<file path="src/rtl/reorder_buffer.sv">
// rtl/reorder_buffer.sv - in-order retirement buffer with out-of-order completion by tag.
// Optional ROB_COMPLETE_BYPASS_EN: a completing head entry may commit in its completion cycle.
`ifndef NUM_REG
`define NUM_REG 64
`endif

module reorder_buffer #(
    parameter int DEPTH  = 16,
    parameter int PREG_W = $clog2(`NUM_REG),
    parameter int VREG_W = 4
) (
    input  logic                       clk,
    input  logic                       n_rst,
    input  logic                       alloc_valid,
    output logic                       alloc_ready,
    input  logic                       alloc_dest_valid,
    input  logic [VREG_W-1:0]          alloc_v_reg,
    input  logic [PREG_W-1:0]          alloc_p_reg,
    input  logic [PREG_W-1:0]          alloc_old_p_reg,
    output logic [$clog2(DEPTH)-1:0]   alloc_tag,
    input  logic                       complete_valid,
    input  logic [$clog2(DEPTH)-1:0]   complete_tag,
    output logic                       commit_valid,
    input  logic                       commit_ready,
    output logic                       commit_dest_valid,
    output logic [VREG_W-1:0]          commit_v_reg,
    output logic [PREG_W-1:0]          commit_p_reg,
    output logic [PREG_W-1:0]          commit_old_p_reg,
    input  logic                       flush,
    output logic [$clog2(DEPTH):0]     count
);

    localparam int IDX_W = $clog2(DEPTH);

    logic [IDX_W:0]     head_q, head_d, tail_q, tail_d, count_q, count_d;
    logic [DEPTH-1:0]   valid_q, valid_d, done_q, done_d;
    logic               dest_q  [DEPTH];
    logic [VREG_W-1:0]  v_reg_q [DEPTH];
    logic [PREG_W-1:0]  p_reg_q [DEPTH];
    logic [PREG_W-1:0]  old_q   [DEPTH];

    logic [IDX_W-1:0]   head_idx, tail_idx;
    logic               full, head_done, complete_hit, do_alloc, do_commit;

    assign head_idx = head_q[IDX_W-1:0];
    assign tail_idx = tail_q[IDX_W-1:0];
    assign full     = (head_idx == tail_idx) && (head_q[IDX_W] != tail_q[IDX_W]);

`ifdef ROB_COMPLETE_BYPASS_EN
    assign head_done = done_q[head_idx] || (complete_valid && complete_tag == head_idx);
`else
    assign head_done = done_q[head_idx];
`endif

    // Completions for free or already-done slots are dropped.
    assign complete_hit = complete_valid && valid_q[complete_tag] && !done_q[complete_tag];

    assign alloc_ready  = !full;
    assign commit_valid = valid_q[head_idx] && head_done;
    assign do_alloc     = alloc_valid && alloc_ready;
    assign do_commit    = commit_valid && commit_ready;

    always_comb begin
        head_d  = head_q;
        tail_d  = tail_q;
        valid_d = valid_q;
        done_d  = done_q;
        count_d = count_q + (IDX_W+1)'(do_alloc) - (IDX_W+1)'(do_commit);
        if (complete_hit) begin
            done_d[complete_tag] = 1'b1;
        end
        if (do_commit) begin
            valid_d[head_idx] = 1'b0;
            done_d[head_idx]  = 1'b0;
            head_d            = head_q + 1'b1;
        end
        if (do_alloc) begin
            valid_d[tail_idx] = 1'b1;
            done_d[tail_idx]  = 1'b0;
            tail_d            = tail_q + 1'b1;
        end
        if (flush) begin
            head_d  = '0;
            tail_d  = '0;
            valid_d = '0;
            done_d  = '0;
            count_d = '0;
        end
    end

    always_ff @(posedge clk or posedge n_rst) begin
        if (n_rst) begin
            head_q  <= '0;
            tail_q  <= '0;
            valid_q <= '0;
            done_q  <= '0;
            count_q <= '0;
        end else begin
            head_q  <= head_d;
            tail_q  <= tail_d;
            valid_q <= valid_d;
            done_q  <= done_d;
            count_q <= count_d;
        end
    end

    // Payload needs no reset: outputs are gated by the head valid bit.
    always_ff @(posedge clk) begin
        if (do_alloc && !flush) begin
            dest_q[tail_idx]  <= alloc_dest_valid;
            v_reg_q[tail_idx] <= alloc_v_reg;
            p_reg_q[tail_idx] <= alloc_p_reg;
            old_q[tail_idx]   <= alloc_old_p_reg;
        end
    end

    assign commit_dest_valid = valid_q[head_idx] && dest_q[head_idx];
    assign commit_v_reg      = {VREG_W{valid_q[head_idx]}} & v_reg_q[head_idx];
    assign commit_p_reg      = {PREG_W{valid_q[head_idx]}} & p_reg_q[head_idx];
    assign commit_old_p_reg  = {PREG_W{valid_q[head_idx]}} & old_q[head_idx];
    assign alloc_tag         = tail_idx;
    assign count             = count_q;

endmodule
</file>
<file path="config.mk">
export PLATFORM = asap7
export DESIGN_NAME = reorder_buffer
export DESIGN_NICKNAME = d
export VERILOG_FILES = /design/src/rtl/reorder_buffer.sv
export SDC_FILE = /design/constraint.sdc
export NUM_CORES = 1
export LEC_CHECK = 0
export BUFFER_PORTS_ARGS = -buffer_cell BUFx2_ASAP7_75t_R
export CAP_MARGIN = 20
export CELL_PAD_IN_SITES_DETAIL_PLACEMENT = 1
export CELL_PAD_IN_SITES_GLOBAL_PLACEMENT = 1
export CORE_AREA = 1.2 1.2 25.5 25.7
export CORNER = BC
export DETAILED_ROUTE_END_ITERATION = 10
export DIE_AREA = 0 0 26.7 26.9
export GPL_ROUTABILITY_DRIVEN = 0
export PLACE_DENSITY = 0.75
export RECOVER_POWER = 100
export SYNTH_ARGS = -nofsm -noshare
export SYNTH_HDL_FRONTEND = slang
export SYNTH_SLANG_ARGS = --single-unit
</file>
<file path="constraint.sdc">
# times in ps, capacitances in fF
create_clock -name clk -period 350 [get_ports clk]
set_input_delay 35 -clock clk [delete_from_list [all_inputs] [get_ports clk]]
set_output_delay 35 -clock clk [all_outputs]
set_load 10 [all_outputs]
</file>
==> impl_metrics.json, run 1 <==
{
  "fin_crit_sh_pct": 110.3,
  "drv_cap": 0,
  "worstMarginPinSlew_ps": 163.2,
  "cp-start-kind": "flop",
  "violations": "setup timing",
  "h-tree-depth": 1,
  "p_leak_nw": 174.7,
  "nFillCells": 3629,
  "busiest_layer": "M2",
  "grt_use_total_pct": 9.201,
  "nNetsFinal": 1980,
  "grt_pass1_wl_mm": 8.527,
  "start_util_pct": 40.63,
  "die_x_um": 26.70,
  "dr_wl_m4_um": 491,
  "clk_pin_slew_worst_paths_ps": 15,
  "first_pass_iters": 4,
  "drc": 0,
  "crit_fanout": 73,
  "critPathCaptureType": "primary output",
  "critical_path_required_ps": 315,
  "path_class": "reg2out",
  "fmax_mhz": 2589,
  "period_needed_ps": 386.2,
  "cts_tree": "done",
  "setup_violations": 16,
  "hold_slack_ps": 0.2284,
  "port_buffers": 54,
  "gr-usage-m2_pct": 23.15,
  "num_rows": 90,
  "postLayoutCoreUtil_pct": 44.15,
  "drv_slew": 0,
  "stdcell_area_sq_um": 260.1,
  "cp.arrival_ps": 351,
  "slew_headroom_pct": 49.01,
  "io_pins": 55,
  "grt_max_degree": 103,
  "grtUsagem4_pct": 1.348,
  "synth_ff_type": "DFFHQNx1",
  "place_area_sq_um": 243.2,
  "synth_warnings": 1,
  "via_per_inst": 7.958,
  "setup_ws_ps": -36.18,
  "wl_m2_mm": 2.420,
  "vias": 17061,
  "area_delta_synth_final_pct": 8.662,
  "drive_gt1_share_pct": 30.45,
  "hp-class": "in2async",
  "die-area_sq_um": 718.2,
  "ys_ff_latch": 319,
  "grt-ovfl-total": 0,
  "clk_latency_ps": 68,
  "drtIter0Drc": 349,
  "synth_area_sq_um": 239.4,
  "synth-seq-area-share_pct": 40.58,
  "hold_viol_final": 0,
  "synth_cells": 1903,
  "peakVddDrop_mv": 4.833,
  "clock_sinks": 319,
  "drt-total-wl_mm": 5.883,
  "cts_inserted_buffers": 18,
  "hpwl_mm": 3.577,
  "max-clock-path-buffers": 3,
  "wl_m3_mm": 2.874,
  "synth.distinct_cells": 41,
  "grt_use_m3_pct": 18.91,
  "async_reset_ff_share_pct": 14.73,
  "core_sq_um": 589.2,
  "skew_ps": 5.798,
  "diodes": 0,
  "avgSynthCellArea_sq_um": 0.1258,
  "rsz0062_at_grt": "true",
  "cts_root_buf": "BUFx8",
  "die_h_um": 26.90,
  "ant_nets": 0,
  "status": "finished, violations left",
  "place_ws_ps": -9.988,
  "powerDensity_nw_per_um2": 13670,
  "r2r_cells": 15,
  "grt_pass1_vias": 15404,
  "post_drt_wl_per_cell_um": 2.744
}
## critical path, stage by stage (launching register included)
cell	delay (ps)
DFFASRHQNx1	52
BUFx3	21
BUFx10	21
OA211x2	66
OR3x1	21
AND3x1	14
OA21x2	21
BUFx6f	18
## per-layer routing
metal  vias up  share of wire [%]
M1        6363                  -
M2        9796                 41
M3         841                 49
M4          61                8.3
M5           0                1.6
M6           0                  0
M7           -                  0
## kinds of logic (layout without fill, tap and decap cells)
kind of cell | after synthesis | after routing | share of synthesized area, %
buffers and inverters | 354 | 369 | 9.167
XOR/XNOR | 12 | 12 | 0.8162
AND/OR/NAND/NOR | 676 | 676 | 25.24
other | 1 | 47 | 0.01827
adder cells (fa/ha/maj) | 1 | 1 | 0.08528
flip-flops | 319 | 319 | 40.58
AO/OA/AOI/OAI | 540 | 540 | 24.09
## state kept, by name, summed over array words and instances, names as in the netlist
register,cells
old_q,96
v_reg_q,64
p_reg_q,96
head_q,5
dest_q,16
count,5
valid_q,16
tail_q,5
done_q,16
## stage by stage
step                      power (mW)  cells  setup TNS (ps)
after floorplan                2.328   1949               0
after global placement         2.400   2072          -7.071
after detailed placement       2.412   2072          -9.988
after CTS                      3.535   2127               0
after global routing           3.638   2144          -476.5
final                          3.556   2144          -342.5
## worst paths after layout
check / from / slack, ps / to
setup / recovery: head_q[0] / -36 / commit_v_reg[3]
hold / removal: n_rst / 0.2 / count[3]
setup reg to reg: head_q[1] / -4 / count[4]
hold reg to reg: valid_q[11] / 39 / valid_q[11]
max in group asynchronous: n_rst / 251 / done_q[9]
min in group clk: alloc_p_reg[5] / 3 / p_reg_q[7][5]
## cells in the mapped netlist (all sizes together) (3+ instances only)
cell type  number  area, sq um
AND2           40        3.558
AND3           50        4.374
AND4            9       0.9185
AND5            4       0.4666
AO21          167        14.64
AO32           11        1.283
AOI21           3       0.3499
AOI211         21        3.674
BUF           170        13.85
DFFASRHQN      47        17.82
DFFHQN        272        79.32
INV           184        8.092
NAND2         309        27.09
NAND3           4       0.6415
NOR2          147        13.03
NOR3            5       0.8019
OA21          157        16.02
OA211         162        18.90
OAI21           8       0.9331
OAI22           8        1.166
OR2             8       0.6998
OR3            96        8.398
XNOR2          11        1.793
## area by class of cell
cell class                 count  area [sq um]  area share, %
clock buffer                  28         7.640          2.937
clock inverter                 4        0.6124         0.2354
inverter                     184         8.106          3.117
multi-input combinational   1229         121.7          46.79
sequential                   319         97.13          37.35
tap                          180         5.249          2.018
tie                           47         2.056         0.7904
timing repair buffer         153         17.60          6.766
## where the power goes
| group | internal (mW) | switching, mW |
|---|---|---|
| Combinational | 0.424 | 0.316 |
| Sequential | 1.54 | 0.141 |
| Clock | 0.628 | 0.510 |
## cells in the final DEF (no fill, tap or decap), types with 3 or more instances in the layout
cell,instances
AND4x1,9
BUFx3,44
AOI211x1,21
INVx1,181
AOI21x1,3
NAND3x1,4
XNOR2x2,9
NAND2x2,25
INVx3,3
NOR2x1,144
BUFx12,3
DFFASRHQNx1,47
AO32x1,11
NOR3x1,5
NOR2x2,3
DFFHQNx1,272
TIEHIx1,47
BUFx24,5
BUFx8,5
BUFx16f,21
AND2x2,38
AND5x1,4
OAI21x1,8
BUFx2,58
BUFx6f,41
OA211x2,162
AO21x1,165
NAND2x1,284
OA21x2,157
OAI22x1,8
OR3x1,96
OR2x2,8
AND3x1,50
## what timing repair did
action / in CTS / in global routing
hold buffers: 17 / 0
setup buffers: 6 / 8
pin swaps: 19 / 53
endpoints found under the hold margin: 195 / 0
gates cloned: 0 / 10
resized for setup: 33 / 82
endpoints found under the setup margin: 19 / 20
No activity file was read; power rests on OpenSTA's default activity.
==> run 2, diff against run 1 <==
--- a/config.mk
+++ b/config.mk
@@ -14,7 +14,7 @@
 export DETAILED_ROUTE_END_ITERATION = 10
 export DIE_AREA = 0 0 26.7 26.9
 export GPL_ROUTABILITY_DRIVEN = 0
-export PLACE_DENSITY = 0.75
+export PLACE_DENSITY_LB_ADDON = 0.05
 export RECOVER_POWER = 100
 export SYNTH_ARGS = -nofsm -noshare
 export SYNTH_HDL_FRONTEND = slang
==> run 2 against run 1 <==
Effect of this change: the run still ends with setup timing unresolved; register-to-register slack worse by 6 ps; first-iteration DRC count down 4.9%; sequential share of layout area down 0.058 points; maximum frequency up 7.4%; setup slack better by 27 ps; die area unchanged; utilization up 0.069 points; critical path depth up 8; clock skew up 1.2 ps; global-route usage up 0.92 points; total power down 2.2%.
==> impl_metrics.json, run 2 (synthesized netlist as in run 1, its figures left out) <==
{
  "period_needed_ps": 359.6,
  "drv_cap": 0,
  "path_class": "reg2reg",
  "drive_gt1_share_pct": 30.80,
  "max-clock-path-buffers": 3,
  "cp-start-kind": "flop",
  "ant_nets": 0,
  "grt-ovfl-total": 0,
  "wl_m3_mm": 3.110,
  "io_pins": 55,
  "via_per_inst": 7.831,
  "clk_pin_slew_worst_paths_ps": 15,
  "slew_headroom_pct": 54.22,
  "port_buffers": 54,
  "postLayoutCoreUtil_pct": 44.21,
  "clock_sinks": 319,
  "rsz0062_at_grt": "true",
  "nNetsFinal": 1992,
  "hold_viol_final": 0,
  "vias": 16867,
  "setup_ws_ps": -9.607,
  "clk_latency_ps": 70,
  "post_drt_wl_per_cell_um": 2.949,
  "final_cell_count_no_fill": 2154,
  "place_area_sq_um": 243.3,
  "p_leak_nw": 176.7,
  "cts_inserted_buffers": 19,
  "area_delta_synth_final_pct": 8.832,
  "cts_root_buf": "BUFx8",
  "worstHoldPathCells": 3,
  "hp-class": "in2reg",
  "power_mw": 3.477,
  "peakVddDrop_mv": 4.266,
  "status": "finished, violations left",
  "dr_wl_m4_um": 398,
  "wl_m2_mm": 2.730,
  "num_rows": 90,
  "die_x_um": 26.70,
  "min_to": "old_q[4][2]",
  "mostFrequentLayoutCells": "286 x NAND2x1, 272 x DFFHQNx1, 180 x INVx1, 165 x AO21x1, 162 x OA211x2",
  "setup_violations": 19,
  "grt_pass1_vias": 15347,
  "drt-total-wl_mm": 6.353,
  "worstMarginPinSlew_ps": 146.5,
  "drtIter0Drc": 332,
  "start_util_pct": 40.63,
  "die_h_um": 26.90,
  "top_regs": "old_q x96, p_reg_q x96, v_reg_q x64",
  "first_pass_iters": 4,
  "rr_startpoint": "head_q[1]",
  "core_sq_um": 589.2,
  "critPathCaptureType": "flop",
  "stdcell_area_sq_um": 260.5,
  "die-area_sq_um": 718.2,
  "hpwl_mm": 3.847,
  "fmax_mhz": 2781,
  "grt_use_total_pct": 10.12,
  "fin_setup_tns_ps": -92.71,
  "cts_tree": "done",
  "violations": "setup timing",
  "h-tree-depth": 1,
  "drv_slew": 0,
  "drc": 0,
  "diodes": 0,
  "reg2reg_slack_ps": -10,
  "cp.arrival_ps": 412,
  "r2r_end": "count[2]",
  "crit_fanout": 5,
  "powerDensity_nw_per_um2": 13350,
  "min_from": "alloc_old_p_reg[2]",
  "dp.cells": 2076,
  "critical_path_required_ps": 403,
  "fin_crit_sh_pct": 102.7,
  "grt_max_degree": 77,
  "skew_ps": 7.021,
  "final_common_cell": "NAND2x1",
  "r2r_cells": 15,
  "grt_pass1_wl_mm": 9.137
}
## run 2: cell types whose count changed in the layout (fill, tap and decap cells not counted), sizes merged
| cell | before | now |
|---|---|---|
| BUF | 181 | 192 |
| CKINVDC | 1 | 0 |
## run 2: worst max-delay path: stages (launching register included)
cell and delay (ps):
DFFASRHQNx1 47, BUFx6f 18, BUFx6f 14, BUFx6f 13, INVx4 6, AO211x2 16, OA211x2 28, OR5x2 43
NAND3x1 18, AND2x2 20, NOR2x1 10, FAx1 27, BUFx3 20, XNOR2x2 25, XNOR2x2 20, AND2x2 14
## run 2: where the power goes
part / internal, mW / leakage, nW / switching, mW / total (mW)
combinational: 0.424 / 127 / 0.312 / 0.736
clock: 0.556 / 7.03 / 0.506 / 1.06
sequential: 1.54 / 42.5 / 0.140 / 1.68
total: 2.52 / 177 / 0.958 / 3.48
## run 2: worst max-delay path by stage
stage          startpoint  slack [ps]  endpoint  depth (start not counted)
2_1_floorplan   head_q[1]           3  count[4]                         14
3_3_place_gp    head_q[1]          -2  count[4]                         15
3_5_place_dp    head_q[1]          -4  count[4]                         15
4_1_cts         head_q[1]          -4  count[4]                         15
5_1_grt         head_q[1]         -18  count[4]                         16
6_report        head_q[1]         -10  count[2]                         15
## run 2: layout make-up
class / instances / area [sq um]
multi-input cells: 1229 / 121.7
tie cells: 47 / 2.056
fillers: 3663 / 328.7
well taps: 180 / 5.249
repair buffers: 164 / 19.00
clock buffers: 28 / 6.955
flip-flops and latches: 319 / 97.13
inverters: 184 / 8.150
clock inverters: 3 / 0.3062
## run 2: what timing repair did
item                                   CTS  global route
pin swaps                               43            32
endpoints found under the hold margin  209             0
setup buffers                            9            11
hold buffers                            18             0
gates cloned                             3             8
setup endpoints to repair               20            20
gates resized for setup                 70            59
## run 2: layer usage
metal	GRT usage (%)	vias up	part of all wire, %
M3	21.21	646	49
M6	0	0	0
M5	1.486	0	1.8
M1	-	6383	-
M7	0	-	0
M4	1.456	85	6.3
M2	24.79	9753	43
## run 2: per-stage QoR
step                      hold slack, ps  setup slack [ps]
final                              7.908            -9.607
after global routing               6.102            -17.85
after CTS                          4.691            -4.489
after detailed placement           38.51            -4.315
after global placement             38.14            -2.030
after floorplan                    36.99             2.765
==> run 3, diff against run 2 <==
--- a/config.mk
+++ b/config.mk
@@ -15,7 +15,6 @@
 export DIE_AREA = 0 0 26.7 26.9
 export GPL_ROUTABILITY_DRIVEN = 0
 export PLACE_DENSITY_LB_ADDON = 0.05
-export RECOVER_POWER = 100
 export SYNTH_ARGS = -nofsm -noshare
 export SYNTH_HDL_FRONTEND = slang
 export SYNTH_SLANG_ARGS = --single-unit
==> run 3 against run 2 <==
Effect of this change: the flow still finishes with violations (setup timing); clock power hardly changed; first-iteration DRC count unchanged; clock skew did not move; critical path depth unchanged; largest power group unchanged; combinational power hardly changed.
==> impl_metrics.json, run 3 (synthesized netlist as in run 1, its figures left out) <==
{
  "path_class": "reg2reg",
  "clk_latency_ps": 70,
  "r2r_cells": 15,
  "cp-start-kind": "flop",
  "port_buffers": 54,
  "crit_fanout": 5,
  "grt_pass1_vias": 15347,
  "worstMarginPinSlew_ps": 147.2,
  "rsz0062_at_grt": "true",
  "grt_use_total_pct": 10.12,
  "status": "finished, violations left",
  "via_per_inst": 7.831,
  "drive_gt1_share_pct": 30.80,
  "final_common_cell": "NAND2x1",
  "first_pass_iters": 4,
  "startpoint": "head_q[1]",
  "cts_tree": "done",
  "violations": "setup timing",
  "critical_path_required_ps": 403,
  "skew_ps": 7.021,
  "start_util_pct": 40.63,
  "grt-ovfl-total": 0,
  "ant_nets": 0,
  "p_leak_nw": 176.7,
  "drc": 0,
  "hold_viol_final": 0,
  "drt-total-wl_mm": 6.353,
  "slew_headroom_pct": 54.00,
  "drv_slew": 0,
  "powerDensity_nw_per_um2": 13350,
  "cp.arrival_ps": 412,
  "r2r_end": "count[2]",
  "drv_cap": 0,
  "peakVddDrop_mv": 4.266,
  "critPathCaptureType": "flop",
  "period_needed_ps": 359.6,
  "crit_path_end": "count[2]",
  "h-tree-depth": 1,
  "clk_pin_slew_worst_paths_ps": 15,
  "grt_max_degree": 77,
  "fin_crit_sh_pct": 102.7,
  "nNetsFinal": 1992,
  "cts_inserted_buffers": 19,
  "io_pins": 55,
  "area_delta_synth_final_pct": 8.838,
  "setup_ws_ps": -9.607,
  "core_sq_um": 589.2,
  "die_x_um": 26.70,
  "fin_setup_tns_ps": -92.71,
  "reg2reg_slack_ps": -10,
  "num_rows": 90,
  "rr_startpoint": "head_q[1]",
  "grt_pass1_wl_mm": 9.137,
  "hpwl_mm": 3.847,
  "diodes": 0,
  "drtIter0Drc": 332,
  "die-area_sq_um": 718.2,
  "vias": 16867,
  "clock_sinks": 319,
  "setup_violations": 19,
  "mostFrequentLayoutCells": "286 x NAND2x1, 272 x DFFHQNx1, 180 x INVx1, 165 x AO21x1, 162 x OA211x2",
  "cts_root_buf": "BUFx8",
  "die_h_um": 26.90,
  "fmax_mhz": 2781,
  "post_drt_wl_per_cell_um": 2.949,
  "top_regs": "old_q x96, p_reg_q x96, v_reg_q x64",
  "max-clock-path-buffers": 3,
  "hp-class": "in2reg",
  "place_ws_ps": -4.315
}
[run 3: cell count changes in the layout (fill, tap and decap cells not counted)]
cell / before / now
BUFx3: 50 / 51
BUFx2: 60 / 59
[run 3: report_power, final]
group	switching (mW)	total [mW]	internal (mW)
clock	0.506	1.06	0.556
sequential	0.140	1.68	1.54
combinational	0.312	0.736	0.424
total	0.958	3.48	2.52
[run 3: worst min-delay path by stage]
stage                           endpoint                from  slack (ps)  depth (start not counted)
after floorplan               valid_q[3]          valid_q[3]          37                          1
after global placement       valid_q[11]         valid_q[11]          38                          1
after detailed placement      valid_q[3]          valid_q[3]          39                          1
after CTS                 p_reg_q[11][1]      alloc_p_reg[1]           5                          3
after global routing         old_q[4][4]  alloc_old_p_reg[4]           6                          3
final                        old_q[4][2]  alloc_old_p_reg[2]           8                          3
[run 3: repair_timing]
item                       in CTS  in global routing
setup endpoints to repair      20                 20
hold endpoints to repair      209                  0
hold buffers                   18                  0
resized for setup              70                 59
setup buffers                   9                 11
cloned                          3                  8
pin swaps                      43                 32
[run 3: final cells by class]
class / instances / area, sq um
sequential: 319 / 97.13
timing repair buffer: 164 / 19.01
fill: 3662 / 328.7
tie: 47 / 2.056
clock inverter: 3 / 0.3062
clock buffer: 28 / 6.955
inverter: 184 / 8.150
tap: 180 / 5.249
multi-input combinational: 1229 / 121.7
[run 3: per-layer routing]
| layer | vias up | global-route usage [%] | routed length, um |
|---|---|---|---|
| M1 | 6383 | - | - |
| M7 | - | 0 | 0 |
| M2 | 9753 | 24.79 | 2730 |
| M5 | 0 | 1.486 | 114 |
| M6 | 0 | 0 | 0 |
| M4 | 85 | 1.456 | 398 |
| M3 | 646 | 21.21 | 3110 |
[run 3: through the flow]
stage | power, mW | util, % | cell area (sq um) | hold WS, ps | std cells
global route | 3.574 | 44.22 | 260.5 | 6.102 | 2154
global placement | 2.408 | 41.29 | 243.3 | 38.14 | 2076
floorplan | 2.328 | - | 241.4 | 36.99 | 1949
CTS | 3.481 | 43.47 | 256.1 | 4.691 | 2137
detailed placement | 2.413 | 41.29 | 243.3 | 38.51 | 2076
finish | 3.478 | 44.22 | 260.5 | 7.908 | 2154
[run 3: worst max-delay path, stage by stage, from the launching register on]
cell	delay [ps]
DFFASRHQNx1	47
BUFx6f	18
BUFx6f	14
BUFx6f	13
INVx4	6
AO211x2	16
OA211x2	28
OR5x2	43
NAND3x1	18
AND2x2	20
NOR2x1	10
FAx1	27
BUFx3	20
XNOR2x2	25
XNOR2x2	20
AND2x2	14
